`src/rtl/mlp_seq_pkg.sv`:
```
// Shared opcodes, FSM state encoding, config select codes and config defaults
// for the MLP command sequencer.
package mlp_seq_pkg;

  localparam logic [7:0] OP_LOAD_W = 8'h01;
  localparam logic [7:0] OP_LOAD_A = 8'h02;
  localparam logic [7:0] OP_RUN    = 8'h03;
  localparam logic [7:0] OP_CFG    = 8'h04;

  typedef enum logic [3:0] {
    S_IDLE  = 4'd0,
    S_WRST  = 4'd1,
    S_WLOAD = 4'd2,
    S_ALO   = 4'd3,
    S_AHI   = 4'd4,
    S_RUN   = 4'd5,
    S_WAIT  = 4'd6,
    S_RESP  = 4'd7,
    S_CFG   = 4'd8
  } state_e;

  localparam logic [7:0] SEL_GAIN  = 8'd0;
  localparam logic [7:0] SEL_BIAS  = 8'd1;
  localparam logic [7:0] SEL_SHIFT = 8'd2;
  localparam logic [7:0] SEL_INV   = 8'd3;
  localparam logic [7:0] SEL_ZP    = 8'd4;

  // Q8 fixed point: 256 is 1.0, a shift of 8 undoes the Q8 scaling.
  localparam logic [15:0] DEF_GAIN  = 16'd256;
  localparam logic [31:0] DEF_BIAS  = 32'd0;
  localparam logic [4:0]  DEF_SHIFT = 5'd8;
  localparam logic [15:0] DEF_INV   = 16'd256;
  localparam logic [7:0]  DEF_ZP    = 8'd0;

endpackage

```
`src/rtl/mlp_seq_cfg_regs.sv`:
```
// Activation-pipeline config registers with a 1-select + 4-data-byte assembler.
// Only present when MLP_SEQ_CFG_EN is defined.
`ifdef MLP_SEQ_CFG_EN
module mlp_seq_cfg_regs
  import mlp_seq_pkg::*;
(
  input  logic        clk,
  input  logic        rst,
  input  logic        byte_stb,
  input  logic [2:0]  byte_idx,
  input  logic [7:0]  byte_data,
  output logic        sel_bad,
  output logic [15:0] norm_gain,
  output logic [31:0] norm_bias,
  output logic [4:0]  norm_shift,
  output logic [15:0] q_inv_scale,
  output logic [7:0]  q_zero_point
);

  logic [7:0]  sel_q, sel_d;
  logic [23:0] asm_q, asm_d;
  logic [31:0] word;
  logic [15:0] gain_q, gain_d, inv_q, inv_d;
  logic [31:0] bias_q, bias_d;
  logic [4:0]  shift_q, shift_d;
  logic [7:0]  zp_q, zp_d;

  assign sel_bad = byte_stb && (byte_idx == 3'd0) && (byte_data > SEL_ZP);

  always_comb begin
    sel_d   = sel_q;
    asm_d   = asm_q;
    gain_d  = gain_q;
    bias_d  = bias_q;
    shift_d = shift_q;
    inv_d   = inv_q;
    zp_d    = zp_q;
    word    = {byte_data, asm_q};
    if (byte_stb) begin
      case (byte_idx)
        3'd0: sel_d = byte_data;
        3'd1: asm_d[7:0] = byte_data;
        3'd2: asm_d[15:8] = byte_data;
        3'd3: asm_d[23:16] = byte_data;
        3'd4: begin
          // An invalid select falls through every arm, discarding the word.
          case (sel_q)
            SEL_GAIN:  gain_d  = word[15:0];
            SEL_BIAS:  bias_d  = word;
            SEL_SHIFT: shift_d = word[4:0];
            SEL_INV:   inv_d   = word[15:0];
            SEL_ZP:    zp_d    = word[7:0];
            default: ;
          endcase
        end
        default: ;
      endcase
    end
  end

  always_ff @(posedge clk or posedge rst) begin
    if (rst) begin
      sel_q   <= '0;
      asm_q   <= '0;
      gain_q  <= DEF_GAIN;
      bias_q  <= DEF_BIAS;
      shift_q <= DEF_SHIFT;
      inv_q   <= DEF_INV;
      zp_q    <= DEF_ZP;
    end else begin
      sel_q   <= sel_d;
      asm_q   <= asm_d;
      gain_q  <= gain_d;
      bias_q  <= bias_d;
      shift_q <= shift_d;
      inv_q   <= inv_d;
      zp_q    <= zp_d;
    end
  end

  assign norm_gain    = gain_q;
  assign norm_bias    = bias_q;
  assign norm_shift   = shift_q;
  assign q_inv_scale  = inv_q;
  assign q_zero_point = zp_q;

endmodule
`endif

```
`src/rtl/mlp_sequencer.sv`:
```
// Byte-command sequencer between the UART and the MLP: loads weights/activation,
// runs the MLP with a timeout and returns the accumulator. CFG opcode: MLP_SEQ_CFG_EN.
module mlp_sequencer
  import mlp_seq_pkg::*;
#(
  parameter int          ARRAY_N     = 2,
  parameter logic [3:0]  DONE_STATE  = 4'd6,
  parameter int          TIMEOUT_CYC = 1024
) (
  input  logic        clk,
  input  logic        rst,
  // Both handshakes: a transfer happens on a cycle where valid && ready.
  input  logic        cmd_valid,
  input  logic [7:0]  cmd_data,
  output logic        cmd_ready,
  output logic        res_valid,
  input  logic        res_ready,
  output logic [31:0] res_data,
  output logic        res_err,
  output logic        busy,
  output logic        bad_op,
  output logic        mlp_wf_push_col0,
  output logic        mlp_wf_push_col1,
  output logic [7:0]  mlp_wf_data_in,
  output logic        mlp_wf_reset,
  output logic        mlp_init_act_valid,
  output logic [15:0] mlp_init_act_data,
  output logic        mlp_start_mlp,
  output logic        mlp_weights_ready,
  output logic [15:0] mlp_norm_gain,
  output logic [31:0] mlp_norm_bias,
  output logic [4:0]  mlp_norm_shift,
  output logic [15:0] mlp_q_inv_scale,
  output logic [7:0]  mlp_q_zero_point,
  input  logic [3:0]  mlp_state_in,
  input  logic [31:0] mlp_acc0_in,
  output logic [3:0]  dbg_state
);

  localparam int CNT_W = $clog2(2 * ARRAY_N + 5);
  localparam int TMO_W = $clog2(TIMEOUT_CYC) + 1;

  state_e             state_q, state_d;
  logic [CNT_W-1:0]   cnt_q, cnt_d;
  logic [TMO_W-1:0]   tmo_q, tmo_d;
  logic               wready_q, wready_d, bad_op_q, bad_op_d;
  logic               wf_reset_q, wf_reset_d, push0_q, push0_d, push1_q, push1_d;
  logic [7:0]         wf_data_q, wf_data_d, act_lo_q, act_lo_d;
  logic               act_valid_q, act_valid_d, start_q, start_d;
  logic [15:0]        act_data_q, act_data_d;
  logic [31:0]        res_data_q, res_data_d;
  logic               res_err_q, res_err_d;
  logic               accept;

`ifdef MLP_SEQ_CFG_EN
  logic cfg_sel_bad;
  mlp_seq_cfg_regs u_cfg (
    .clk          (clk),
    .rst          (rst),
    .byte_stb     (accept && (state_q == S_CFG)),
    .byte_idx     (cnt_q[2:0]),
    .byte_data    (cmd_data),
    .sel_bad      (cfg_sel_bad),
    .norm_gain    (mlp_norm_gain),
    .norm_bias    (mlp_norm_bias),
    .norm_shift   (mlp_norm_shift),
    .q_inv_scale  (mlp_q_inv_scale),
    .q_zero_point (mlp_q_zero_point)
  );
`else
  assign mlp_norm_gain    = DEF_GAIN;
  assign mlp_norm_bias    = DEF_BIAS;
  assign mlp_norm_shift   = DEF_SHIFT;
  assign mlp_q_inv_scale  = DEF_INV;
  assign mlp_q_zero_point = DEF_ZP;
`endif

  always_comb begin
    cmd_ready = (state_q == S_IDLE) || (state_q == S_WLOAD) || (state_q == S_ALO) ||
                (state_q == S_AHI) || (state_q == S_CFG);
  end
  assign accept = cmd_valid && cmd_ready;

  always_comb begin
    state_d     = state_q;
    cnt_d       = cnt_q;
    tmo_d       = tmo_q;
    wready_d    = wready_q;
    bad_op_d    = bad_op_q;
    wf_reset_d  = 1'b0;
    push0_d     = 1'b0;
    push1_d     = 1'b0;
    wf_data_d   = wf_data_q;
    act_valid_d = 1'b0;
    act_data_d  = act_data_q;
    act_lo_d    = act_lo_q;
    start_d     = 1'b0;
    res_data_d  = res_data_q;
    res_err_d   = res_err_q;
    case (state_q)
      S_IDLE: begin
        if (accept) begin
          case (cmd_data)
            OP_LOAD_W: state_d = S_WRST;
            OP_LOAD_A: state_d = S_ALO;
            OP_RUN:    state_d = S_RUN;
`ifdef MLP_SEQ_CFG_EN
            OP_CFG: begin
              state_d = S_CFG;
              cnt_d   = '0;
            end
`endif
            default:   bad_op_d = 1'b1;
          endcase
        end
      end
      S_WRST: begin
        wf_reset_d = 1'b1;
        wready_d   = 1'b0;
        cnt_d      = '0;
        state_d    = S_WLOAD;
      end
      S_WLOAD: begin
        if (accept) begin
          wf_data_d = cmd_data;
          if (cnt_q < CNT_W'(ARRAY_N)) push0_d = 1'b1;
          else                         push1_d = 1'b1;
          if (cnt_q == CNT_W'(2 * ARRAY_N - 1)) begin
            wready_d = 1'b1;
            state_d  = S_IDLE;
          end else begin
            cnt_d = cnt_q + CNT_W'(1);
          end
        end
      end
      S_ALO: begin
        if (accept) begin
          act_lo_d = cmd_data;
          state_d  = S_AHI;
        end
      end
      S_AHI: begin
        if (accept) begin
          act_data_d  = {cmd_data, act_lo_q};
          act_valid_d = 1'b1;
          state_d     = S_IDLE;
        end
      end
      S_RUN: begin
        if (!wready_q) begin
          res_err_d  = 1'b1;
          res_data_d = '0;
          state_d    = S_RESP;
        end else begin
          start_d = 1'b1;
          tmo_d   = '0;
          state_d = S_WAIT;
        end
      end
      S_WAIT: begin
        // tmo_q == 0 is the cycle the start pulse is visible; DONE there is stale.
        if ((tmo_q != '0) && (mlp_state_in == DONE_STATE)) begin
          res_data_d = mlp_acc0_in;
          res_err_d  = 1'b0;
          state_d    = S_RESP;
        end else if (tmo_q == TMO_W'(TIMEOUT_CYC - 1)) begin
          res_data_d = '0;
          res_err_d  = 1'b1;
          state_d    = S_RESP;
        end else begin
          tmo_d = tmo_q + TMO_W'(1);
        end
      end
      S_RESP: begin
        if (res_ready) state_d = S_IDLE;
      end
      S_CFG: begin
        if (accept) begin
`ifdef MLP_SEQ_CFG_EN
          if (cfg_sel_bad) bad_op_d = 1'b1;
`endif
          if (cnt_q == CNT_W'(4)) state_d = S_IDLE;
          else                    cnt_d   = cnt_q + CNT_W'(1);
        end
      end
      default: state_d = S_IDLE;
    endcase
  end

  always_ff @(posedge clk or posedge rst) begin
    if (rst) begin
      state_q     <= S_IDLE;
      cnt_q       <= '0;
      tmo_q       <= '0;
      wready_q    <= 1'b0;
      bad_op_q    <= 1'b0;
      wf_reset_q  <= 1'b0;
      push0_q     <= 1'b0;
      push1_q     <= 1'b0;
      wf_data_q   <= '0;
      act_valid_q <= 1'b0;
      act_data_q  <= '0;
      act_lo_q    <= '0;
      start_q     <= 1'b0;
      res_data_q  <= '0;
      res_err_q   <= 1'b0;
    end else begin
      state_q     <= state_d;
      cnt_q       <= cnt_d;
      tmo_q       <= tmo_d;
      wready_q    <= wready_d;
      bad_op_q    <= bad_op_d;
      wf_reset_q  <= wf_reset_d;
      push0_q     <= push0_d;
      push1_q     <= push1_d;
      wf_data_q   <= wf_data_d;
      act_valid_q <= act_valid_d;
      act_data_q  <= act_data_d;
      act_lo_q    <= act_lo_d;
      start_q     <= start_d;
      res_data_q  <= res_data_d;
      res_err_q   <= res_err_d;
    end
  end

  assign res_valid          = (state_q == S_RESP);
  assign res_data           = res_data_q;
  assign res_err            = res_err_q;
  assign busy               = (state_q != S_IDLE);
  assign bad_op             = bad_op_q;
  assign mlp_wf_push_col0   = push0_q;
  assign mlp_wf_push_col1   = push1_q;
  assign mlp_wf_data_in     = wf_data_q;
  assign mlp_wf_reset       = wf_reset_q;
  assign mlp_init_act_valid = act_valid_q;
  assign mlp_init_act_data  = act_data_q;
  assign mlp_start_mlp      = start_q;
  assign mlp_weights_ready  = wready_q;
  assign dbg_state          = state_q;

endmodule

```
`config.mk`:
```
export PLATFORM = asap7
export DESIGN_NAME = mlp_sequencer
export DESIGN_NICKNAME = d
export VERILOG_FILES = /design/src/rtl/mlp_seq_pkg.sv /design/src/rtl/mlp_seq_cfg_regs.sv /design/src/rtl/mlp_sequencer.sv
export SDC_FILE = /design/constraint.sdc
export NUM_CORES = 1
export LEC_CHECK = 0
export ABC_AREA = 0
export BUFFER_PORTS_ARGS = -buffer_cell BUFx4_ASAP7_75t_R
export CORE_MARGIN = 1
export CORE_UTILIZATION = 46
export CORNER = TC
export CTS_CLUSTER_DIAMETER = 5
export DETAILED_ROUTE_END_ITERATION = 6
export PLACE_DENSITY = 0.89
export SLEW_MARGIN = 20
export SYNTH_ARGS = -nofsm -noshare
export SYNTH_HDL_FRONTEND = slang
export SYNTH_SLANG_ARGS = --single-unit
```
`constraint.sdc`:
```
# times in ps, capacitances in fF
create_clock -name clk -period 345 [get_ports clk]
set_input_delay 51.75 -clock clk [delete_from_list [all_inputs] [get_ports clk]]
set_output_delay 51.75 -clock clk [all_outputs]
set_load 0.5 [all_outputs]
```
==> results.md, run 1 <==
* Status: finished clean
* Aggregate global-route resource usage at 0.08659
* Placed cell areas at 83.72 um^2
* Core Util, Final at 0.5992
* Fmax at 2966 MHz
* Hold path start: mlp_acc0_in[8]
* Antenna Nets Post-Route at 0
* CTS buffer count at 9
* RePlAce Congestion at 0.5904
* Slowest stage cell on the critical path: DFFASRHQNx1
* R2r startpoint: tmo_q[3]$_DFFE_PP0P_
* Layout area overhead at 27.11%
* Initial Util at 0.4714
* I/O pins at 196
* Ant diodes at 0
* Most frequently used flop master after synthesis: DFFASRHQNx1
* 1st-iter DRT viols at 126
* Post-detail-place hpwl at 1113 um
* Worst Setup SP: tmo_q[3]$_DFFE_PP0P_
* Post-synth top area share at 0.5059
* #FFs+latches synth at 90
* Power Density at 14300 nW/um^2
* Worst-path clk slew at 26 ps
* Register area share after synthesis at 0.5059
* RSZ-0062 raised after global routing: false
* Post-Place Setup Slack at 7.495 ps
* Core footprint at 143.1 um^2
* CTS tree: built
* # H-tree levels at 3
* Buffers & Inverters on Critical Path at 1
* Final worst slack at 7.849 ps
* Clk sink count at 90
* Max clock buf depth at 2
* Final setup viols at 0
* IO Port Bufs at 117
* Fillers at 707
* Distinct cells, synth at 30
* Cells after Synth at 485
* Share of layout cells above drive strength 1 at 0.3559
* Vias in the first global route at 4555
* Setup crit end kind: register
* Final Skew at 4.143 ps
* Hold crit path type: in2reg
* CP max FO at 25
* YS warnings at 1
* Final hold violation count at 0
* Drt first pass iters at 3
* Vias/cell at 5.987
* Crit path cell chain: OR5x1, OR5x1, OR3x1, AND2x2, OR3x2, BUFx12f, AO22x2
* Fin Hold WS at 8.259 ps
* Synth Cell Area at 67.43 um^2
* Clock insertion delay at the later pin of the skew report at 66 ps
* Slew @ Worst Pin at 135.8 ps
* First-pass GRT wire length at 2203 um
* Total wire length at 1410 um
* Relative slew slack at 0.5757
* Global route total overflow at 0
* Post-route minimum period at 337.2 ps
* Max Transition Viols Final at 0
* Routed WL per cell at 1.771 um
* Synth top cells by count: 93 x BUFx2, 90 x DFFASRHQNx1, 88 x INVx1
* VDD IR-drop max at 4079 uV
* Die Height at 14.11 um
* Cell area after layout at 85.72 um^2
* Number of vias in the routed layout at 4766
* WP data arrival at 397 ps
* Largest area contributor in the synthesized netlist: DFFASRHQNx1
* Clock root buffer: BUFx4
* Max-Cap Viols at 0
* WS Path Type: reg2reg
* Synth top area cells: DFFASRHQNx1 51%, BUFx2 10%, AO22x2 6.3%
* Fin nets at 751
* Die Area at 199.0 um^2
* Worst path max stage delay at 63 ps
* P_leak at 64.36 nW
* Final Cycle Share at 0.9772
* Pin count of the biggest net entering global routing at 48
* Avg Cell Area, Syn at 0.1390 um^2
* Cell family with most CP delay: simple AND/OR/NAND/NOR gates
* CP startpoint kind: register
* Fraction of registers with async set or reset after synthesis at 1.000
* Num rows at 44
* Die Span X at 14.11 um
* Most frequent CP cell: OR5x1
* DRC errors left at 0
* WP data required at 405 ps
* Most frequent cell after synthesis: BUFx2
## final timing paths
kind | depth (start not counted) | slack, ps | endpoint
worst max-delay path | 7 | 8 | res_data[1]$_DFFE_PP0P_
min in group asynchronous | 2 | 17 | res_data[21]$_DFFE_PP0P_
worst min-delay path | 2 | 8 | res_data[8]$_DFFE_PP0P_
max in group asynchronous | 3 | 221 | dbg_state[2]$_DFFE_PP0P_
worst min register to register | 1 | 58 | res_err$_DFFE_PP0P_
worst max register to register | 7 | 8 | res_data[1]$_DFFE_PP0P_
## final cells by class
| class | instances | area, um^2 | area share |
|---|---|---|---|
| clock buffer | 13 | 1.414 | 0.01650 |
| clock inverter | 3 | 0.2770 | 0.003232 |
| inverter | 88 | 3.878 | 0.04525 |
| multi-input combinational | 208 | 22.05 | 0.2572 |
| sequential | 90 | 34.12 | 0.3980 |
| tap | 88 | 2.566 | 0.02994 |
| tie | 168 | 7.348 | 0.08573 |
| timing repair buffer | 138 | 14.07 | 0.1641 |
## logic make-up (layout without fill, tap and decap cells)
| family | after synthesis | after routing | synth area share |
|---|---|---|---|
| flip-flops | 90 | 90 | 0.5059 |
| buffers and inverters | 185 | 242 | 0.1663 |
| other | 2 | 168 | 0.001297 |
| AO/OA/AOI/OAI | 100 | 100 | 0.1790 |
| XOR/XNOR | 2 | 2 | 0.004757 |
| AND/OR/NAND/NOR | 106 | 106 | 0.1427 |
## state kept, by name, indices dropped and copies added (netlist names), 3 cells and up
name,count
act_lo_q,8
cnt_q,4
dbg_state,3
mlp_init_act_data,16
mlp_wf_data_in,8
res_data,32
tmo_q,11
## report_power, final
group | switching [mW] | internal [mW]
Clock | 0.103 | 0.0766
Sequential | 0.0494 | 0.397
Combinational | 0.273 | 0.327
Total | 0.426 | 0.800
## worst register-to-register path, delay by kind of cell (launching register included)
family          cells  stage delay [ps]
simple gates        5              208
flops               1               63
compound gates      1               37
buf+inv             1               24
## layer usage
layer / track usage / wire, um / up-vias
M4: 0.03662 / 184 / 115
M6: 0 / 0 / 0
M5: 0.04182 / 111 / 0
M3: 0.1613 / 643 / 421
M7: 0 / 0 / -
M2: 0.1889 / 471 / 2492
M1: - / - / 1738
## repair_timing
action	CTS	global route
hold buffers	0	0
gates resized for setup	0	2
setup buffers	0	2
endpoints found under the setup margin	0	26
## per-stage QoR
| stage | setup TNS, ps | cells | power, mW |
|---|---|---|---|
| after detailed placement | 0 | 778 | 1.047 |
| after CTS | 0 | 794 | 1.225 |
| after floorplan | -617.9 | 651 | 0.8674 |
| final | 0 | 796 | 1.226 |
| after global placement | 0 | 778 | 1.036 |
| after global routing | 0 | 796 | 1.271 |
## placed cells by master, fill, tap and decap left out, types with 3 or more instances in the layout
cell / n
AND2x2: 6
AND3x1: 12
AND4x1: 5
AO21x1: 12
AO22x1: 3
AO22x2: 29
AOI211x1: 4
AOI21x1: 4
BUFx3: 18
BUFx4: 126
DFFASRHQNx1: 90
INVx1: 87
NAND2x1: 29
NOR2x1: 14
OA21x2: 38
OAI21x1: 4
OAI22x1: 3
OR2x2: 18
OR3x1: 10
OR4x1: 7
TIEHIx1: 93
TIELOx1: 75
Power figures use the tool's default switching activity.
==> run 2, diff against run 1 <==
RECOVER_POWER = 50   (was unset)
==> results.md, run 2 (synthesized netlist as in run 1, its figures left out) <==
* Status: complete, but fails checks
* Failing checks: slew limit
* Worst-path clk slew at 26 ps
* Total wire length at 1415 um
* Final Cycle Share at 0.9811
* Relative slew slack at -0.1134
* Number of vias in the routed layout at 4817
* Pin count of the biggest net entering global routing at 48
* Buffers & Inverters on Critical Path at 1
* Max Transition Viols Final at 45
* VDD IR-drop max at 4072 uV
* Die Height at 14.11 um
* DRC errors left at 0
* FF+latch area at 34.12 um^2
* Hold crit path type: in2reg
* Most common cell after layout, fill and taps aside: BUFx4
* Wl on M2 at 469 um
* CTS buffer count at 9
* Layout Cells excl Fill at 796
* Post-detail-place hpwl at 1113 um
* Ant diodes at 0
* Share of layout cells above drive strength 1 at 0.3545
* Initial Util at 0.4714
* Crit path cell chain: OR5x1, OR5x1, OR3x1, AND2x2, OR3x2, BUFx12f, AO22x2
* Most frequent CP cell: OR5x1
* Vias/cell at 6.052
* Core footprint at 143.1 um^2
* # H-tree levels at 3
* Fillers at 707
* WP data required at 405 ps
* Slowest stage cell on the critical path: DFFASRHQNx1
* RePlAce Congestion at 0.5904
* Aggregate global-route resource usage at 0.08659
* Max FFs per register at 32
* Drt first pass iters at 3
* Max clock buf depth at 2
* WS Path Type: reg2reg
* Fin nets at 751
* Core Util, Final at 0.5981
* Max-Cap Viols at 0
* Final hold violation count at 0
* Power Density at 14290 nW/um^2
* Post-route minimum period at 338.5 ps
* Clk sink count at 90
* Multi-input logic area at 22.05 um^2
* CP max FO at 25
* Most frequent cells in the layout: 126 x BUFx4, 93 x TIEHIx1, 90 x DFFASRHQNx1, 88 x INVx1, 75 x TIELOx1
* Die Span X at 14.11 um
* Final setup viols at 0
* I/O pins at 196
* Wire length on M4 at 184 um
* Total Power at 1.223 mW
* CTS tree: built
* Global route total overflow at 0
* Clock root buffer: BUFx4
* Antenna Nets Post-Route at 0
* Num rows at 44
* Setup crit end kind: register
* Inst Count DP at 778
* Max layer used: M5
* Die Area at 199.0 um^2
* 1st-iter DRT viols at 170
* RSZ-0062 raised after global routing: false
* Layout area overhead at 26.90%
* IO Port Bufs at 117
* WL M3 at 647 um
* Slew @ Worst Pin at 356.3 ps
* Routed WL per cell at 1.778 um
* Fmax at 2954 MHz
* CP startpoint kind: register
* Vias in the first global route at 4555
* Final Skew at 4.293 ps
* Worst path max stage delay at 63 ps
* Clock insertion delay at the later pin of the skew report at 66 ps
* WP data arrival at 398 ps
* Cell family with most CP delay: simple AND/OR/NAND/NOR gates
* Fin Hold WS at 8.241 ps
* First-pass GRT wire length at 2203 um
* P_leak at 64.07 nW
-- run 2: changes by cell type in the layout (fill, tap and decap cells not counted) --
cell | previous run | this run
BUFx3 | 18 | 15
INVx3 | 2 | 1
INVx1 | 87 | 88
BUFx2 | 2 | 6
BUFx6f | 2 | 1
-- run 2: final timing paths --
kind | end | slack (ps) | cells past startpoint | from
worst min register to register | res_err$_DFFE_PP0P_ | 58 | 1 | res_err$_DFFE_PP0P_
worst max-delay path | res_data[1]$_DFFE_PP0P_ | 7 | 7 | tmo_q[3]$_DFFE_PP0P_
min in group asynchronous | res_data[21]$_DFFE_PP0P_ | 84 | 2 | rst
max in group asynchronous | mlp_wf_data_in[1]$_DFFE_PP0P_ | 56 | 3 | rst
worst max register to register | res_data[1]$_DFFE_PP0P_ | 7 | 7 | tmo_q[3]$_DFFE_PP0P_
worst min-delay path | res_data[8]$_DFFE_PP0P_ | 8 | 2 | mlp_acc0_in[8]
-- run 2: routing by layer --
metal	GRT usage	vias up
M7	0	-
M6	0	0
M5	0.04182	0
M4	0.03662	115
M3	0.1613	425
M2	0.1889	2539
M1	-	1738
-- run 2: layout make-up --
cell class / count / area share
flip-flops and latches: 90 / 0.3987
multi-input cells: 208 / 0.2576
tie cells: 168 / 0.08587
clock buffers: 13 / 0.01653
well taps: 88 / 0.02999
clock inverters: 3 / 0.003237
repair buffers: 138 / 0.1631
inverters: 88 / 0.04498
-- run 2: where the power goes --
group / switching [mW] / internal (mW) / total (mW)
registers: 0.0491 / 0.397 / 0.446
clock network: 0.103 / 0.0766 / 0.180
logic: 0.273 / 0.325 / 0.598
total: 0.425 / 0.798 / 1.22
-- run 2: through the flow --
stage               TNS (ps)  worst slack, ps  cell area [um^2]
floorplan             -617.9           -22.83             74.78
global placement           0            10.83             83.72
detailed placement         0            7.495             83.72
CTS                        0            6.291             85.41
global route               0           0.3550             85.57
finish                     0            6.532             85.57
-- run 2: repair_timing --
item	in CTS	in global routing
setup endpoints to repair	0	26
setup buffers	0	2
hold buffers	0	0
gates resized for setup	0	2
==> run 3, diff against run 2 <==
==> constraint.sdc (replaced) <==
# times in ps, capacitances in fF
create_clock -name clk -period 290 [get_ports clk]
set_input_delay 43.5 -clock clk [delete_from_list [all_inputs] [get_ports clk]]
set_output_delay 43.5 -clock clk [all_outputs]
set_load 2 [all_outputs]
==> results.md, run 3 (synthesized netlist as in run 1, its figures left out) <==
* Fillers at 652
* Die Height at 14.11 um
* Clock network fraction of design power at 0.139
* Placed cell areas at 86.20 um^2
* Worst-path clk slew at 29 ps
* Most frequent cells in the layout: 123 x BUFx4, 93 x TIEHIx1, 90 x DFFASRHQNx1, 85 x INVx1, 75 x TIELOx1
* Ant diodes at 0
* Sw Pwr at 0.6073 mW
* Vias/cell at 5.897
* Hold path cells at 2
* Post-detail-place hpwl at 1145 um
* Die Span X at 14.11 um
* Sw frac at 0.3641
* VDD IR-drop max at 4069 uV
* Multi-input logic area at 22.25 um^2
* FF+latch area at 34.12 um^2
* CP startpoint kind: register
* Pin count of the biggest net entering global routing at 37
* Final hold violation count at 0
* WP data required at 350 ps
* Num rows at 44
* RSZ-0062 raised after global routing: true
* Worst Hold Endpoint: act_lo_q[5]$_DFFE_PP0P_
* Combinational share of power at 0.543
* Core Util, Final at 0.6445
* Slew @ Worst Pin at 277.7 ps
* Share of layout cells above drive strength 1 at 0.4211
* Final worst slack at -45.16 ps
* Clk sink count at 90
* CP max FO at 8
* Aggregate global-route resource usage at 0.09178
* Hold crit path type: in2reg
* Status: complete, but fails checks
* Cell area after layout at 92.20 um^2
* Most common cell after layout, fill and taps aside: BUFx4
* Int Pwr at 1.060 mW
* Total wire length at 1517 um
* Clock root buffer: BUFx4
* Worst reg2reg setup slack at -45 ps
* Max Transition Viols Final at 0
* Power Density at 18090 nW/um^2
* Setup crit end kind: register
* Fmax at 2984 MHz
* R2r startpoint: tmo_q[4]$_DFFE_PP0P_
* Core footprint at 143.1 um^2
* Max-Cap Viols at 0
* DRC errors left at 0
* Total Power at 1.668 mW
* Vias in the first global route at 4900
* Hold path start: cmd_data[5]
* Clock insertion delay at the later pin of the skew report at 66 ps
* First-pass GRT wire length at 2352 um
* Routed WL per cell at 1.750 um
* Max FFs per register at 32
* Antenna Nets Post-Route at 0
* 1st-iter DRT viols at 99
* Drt first pass iters at 4
* Initial Util at 0.4714
* WP data arrival at 395 ps
* WS Path Type: reg2reg
* Global route total overflow at 0
* Failing checks: setup timing
* Max clock buf depth at 2
* Post-route minimum period at 335.2 ps
* CTS buffer count at 9
* Fin nets at 822
* # H-tree levels at 3
* R2R depth at 7
* IO Port Bufs at 117
* Seq pwr share at 0.318
* Number of vias in the routed layout at 5113
* Final Cycle Share at 1.156
* P_leak at 73.62 nW
* I/O pins at 196
* Relative slew slack at 0.1323
* CTS tree: built
* Final Skew at 5.149 ps
* Final setup viols at 47
* Crit Reg-Reg Endpoint: res_data[13]$_DFFE_PP0P_
* Layout area overhead at 36.73%
* RePlAce Congestion at 0.5761
* Die Area at 199.0 um^2
==> run 3: how the worst max path moves through the flow <==
stage / startpoint / end / slack (ps)
floorplan: tmo_q[3]$_DFFE_PP0P_ / res_err$_DFFE_PP0P_ / -77
global placement: tmo_q[4]$_DFFE_PP0P_ / tmo_q[8]$_DFFE_PP0P_ / -39
detailed placement: tmo_q[3]$_DFFE_PP0P_ / tmo_q[8]$_DFFE_PP0P_ / -46
CTS: tmo_q[1]$_DFFE_PP0P_ / tmo_q[9]$_DFFE_PP0P_ / -38
global route: tmo_q[4]$_DFFE_PP0P_ / res_data[2]$_DFFE_PP0P_ / -50
finish: tmo_q[4]$_DFFE_PP0P_ / res_data[13]$_DFFE_PP0P_ / -45
==> run 3: layout make-up <==
cell class              count  area share
flip-flops and latches     90      0.3700
multi-input cells         208      0.2413
repair buffers            209      0.2184
tie cells                 168     0.07970
inverters                  88     0.04238
well taps                  88     0.02783
clock buffers              12     0.01629
clock inverters             4    0.004111
==> run 3: routing by layer <==
layer | wire length, um | vias to the layer above | track usage
M7 | 0 | - | 0
M6 | 0 | 0 | 0
M5 | 108 | 0 | 0.04266
M4 | 173 | 123 | 0.02894
M3 | 742 | 436 | 0.1838
M2 | 492 | 2674 | 0.1953
M1 | - | 1880 | -
==> run 3: worst max-delay path, stage by stage, from the launching register on <==
cell	delay [ps]
DFFASRHQNx1	65
OR5x1	54
OR5x1	46
OR3x1	36
AND2x2	24
OR3x2	47
BUFx6f	27
AO22x2	27
==> run 3: power by group through the flow <==
stage	Sequential (mW)	Combinational, mW	Clock [mW]
after floorplan	0.541	0.554	0
after global placement	0.540	0.818	0
after detailed placement	0.543	0.829	0
after CTS	0.529	0.889	0.234
after global routing	0.536	0.945	0.245
final	0.530	0.906	0.232
==> run 3: per-stage QoR <==
step / setup WS (ps) / cells / TNS, ps / hold slack [ps]
floorplan: -77.33 / 651 / -3035 / 49.88
global placement: -38.91 / 804 / -1396 / 58.06
detailed placement: -45.98 / 804 / -1626 / 58.65
CTS: -38.11 / 848 / -1578 / 0.08920
global route: -50.14 / 867 / -2123 / 2.806
finish: -45.16 / 867 / -1867 / 6.041
==> run 3: repair_timing <==
action,in CTS,in global routing
setup buffers,9,6
endpoints found under the setup margin,49,49
hold endpoints to repair,18,23
resized for setup,17,6
pin swaps,21,6
hold buffers,18,15
gates cloned,1,0
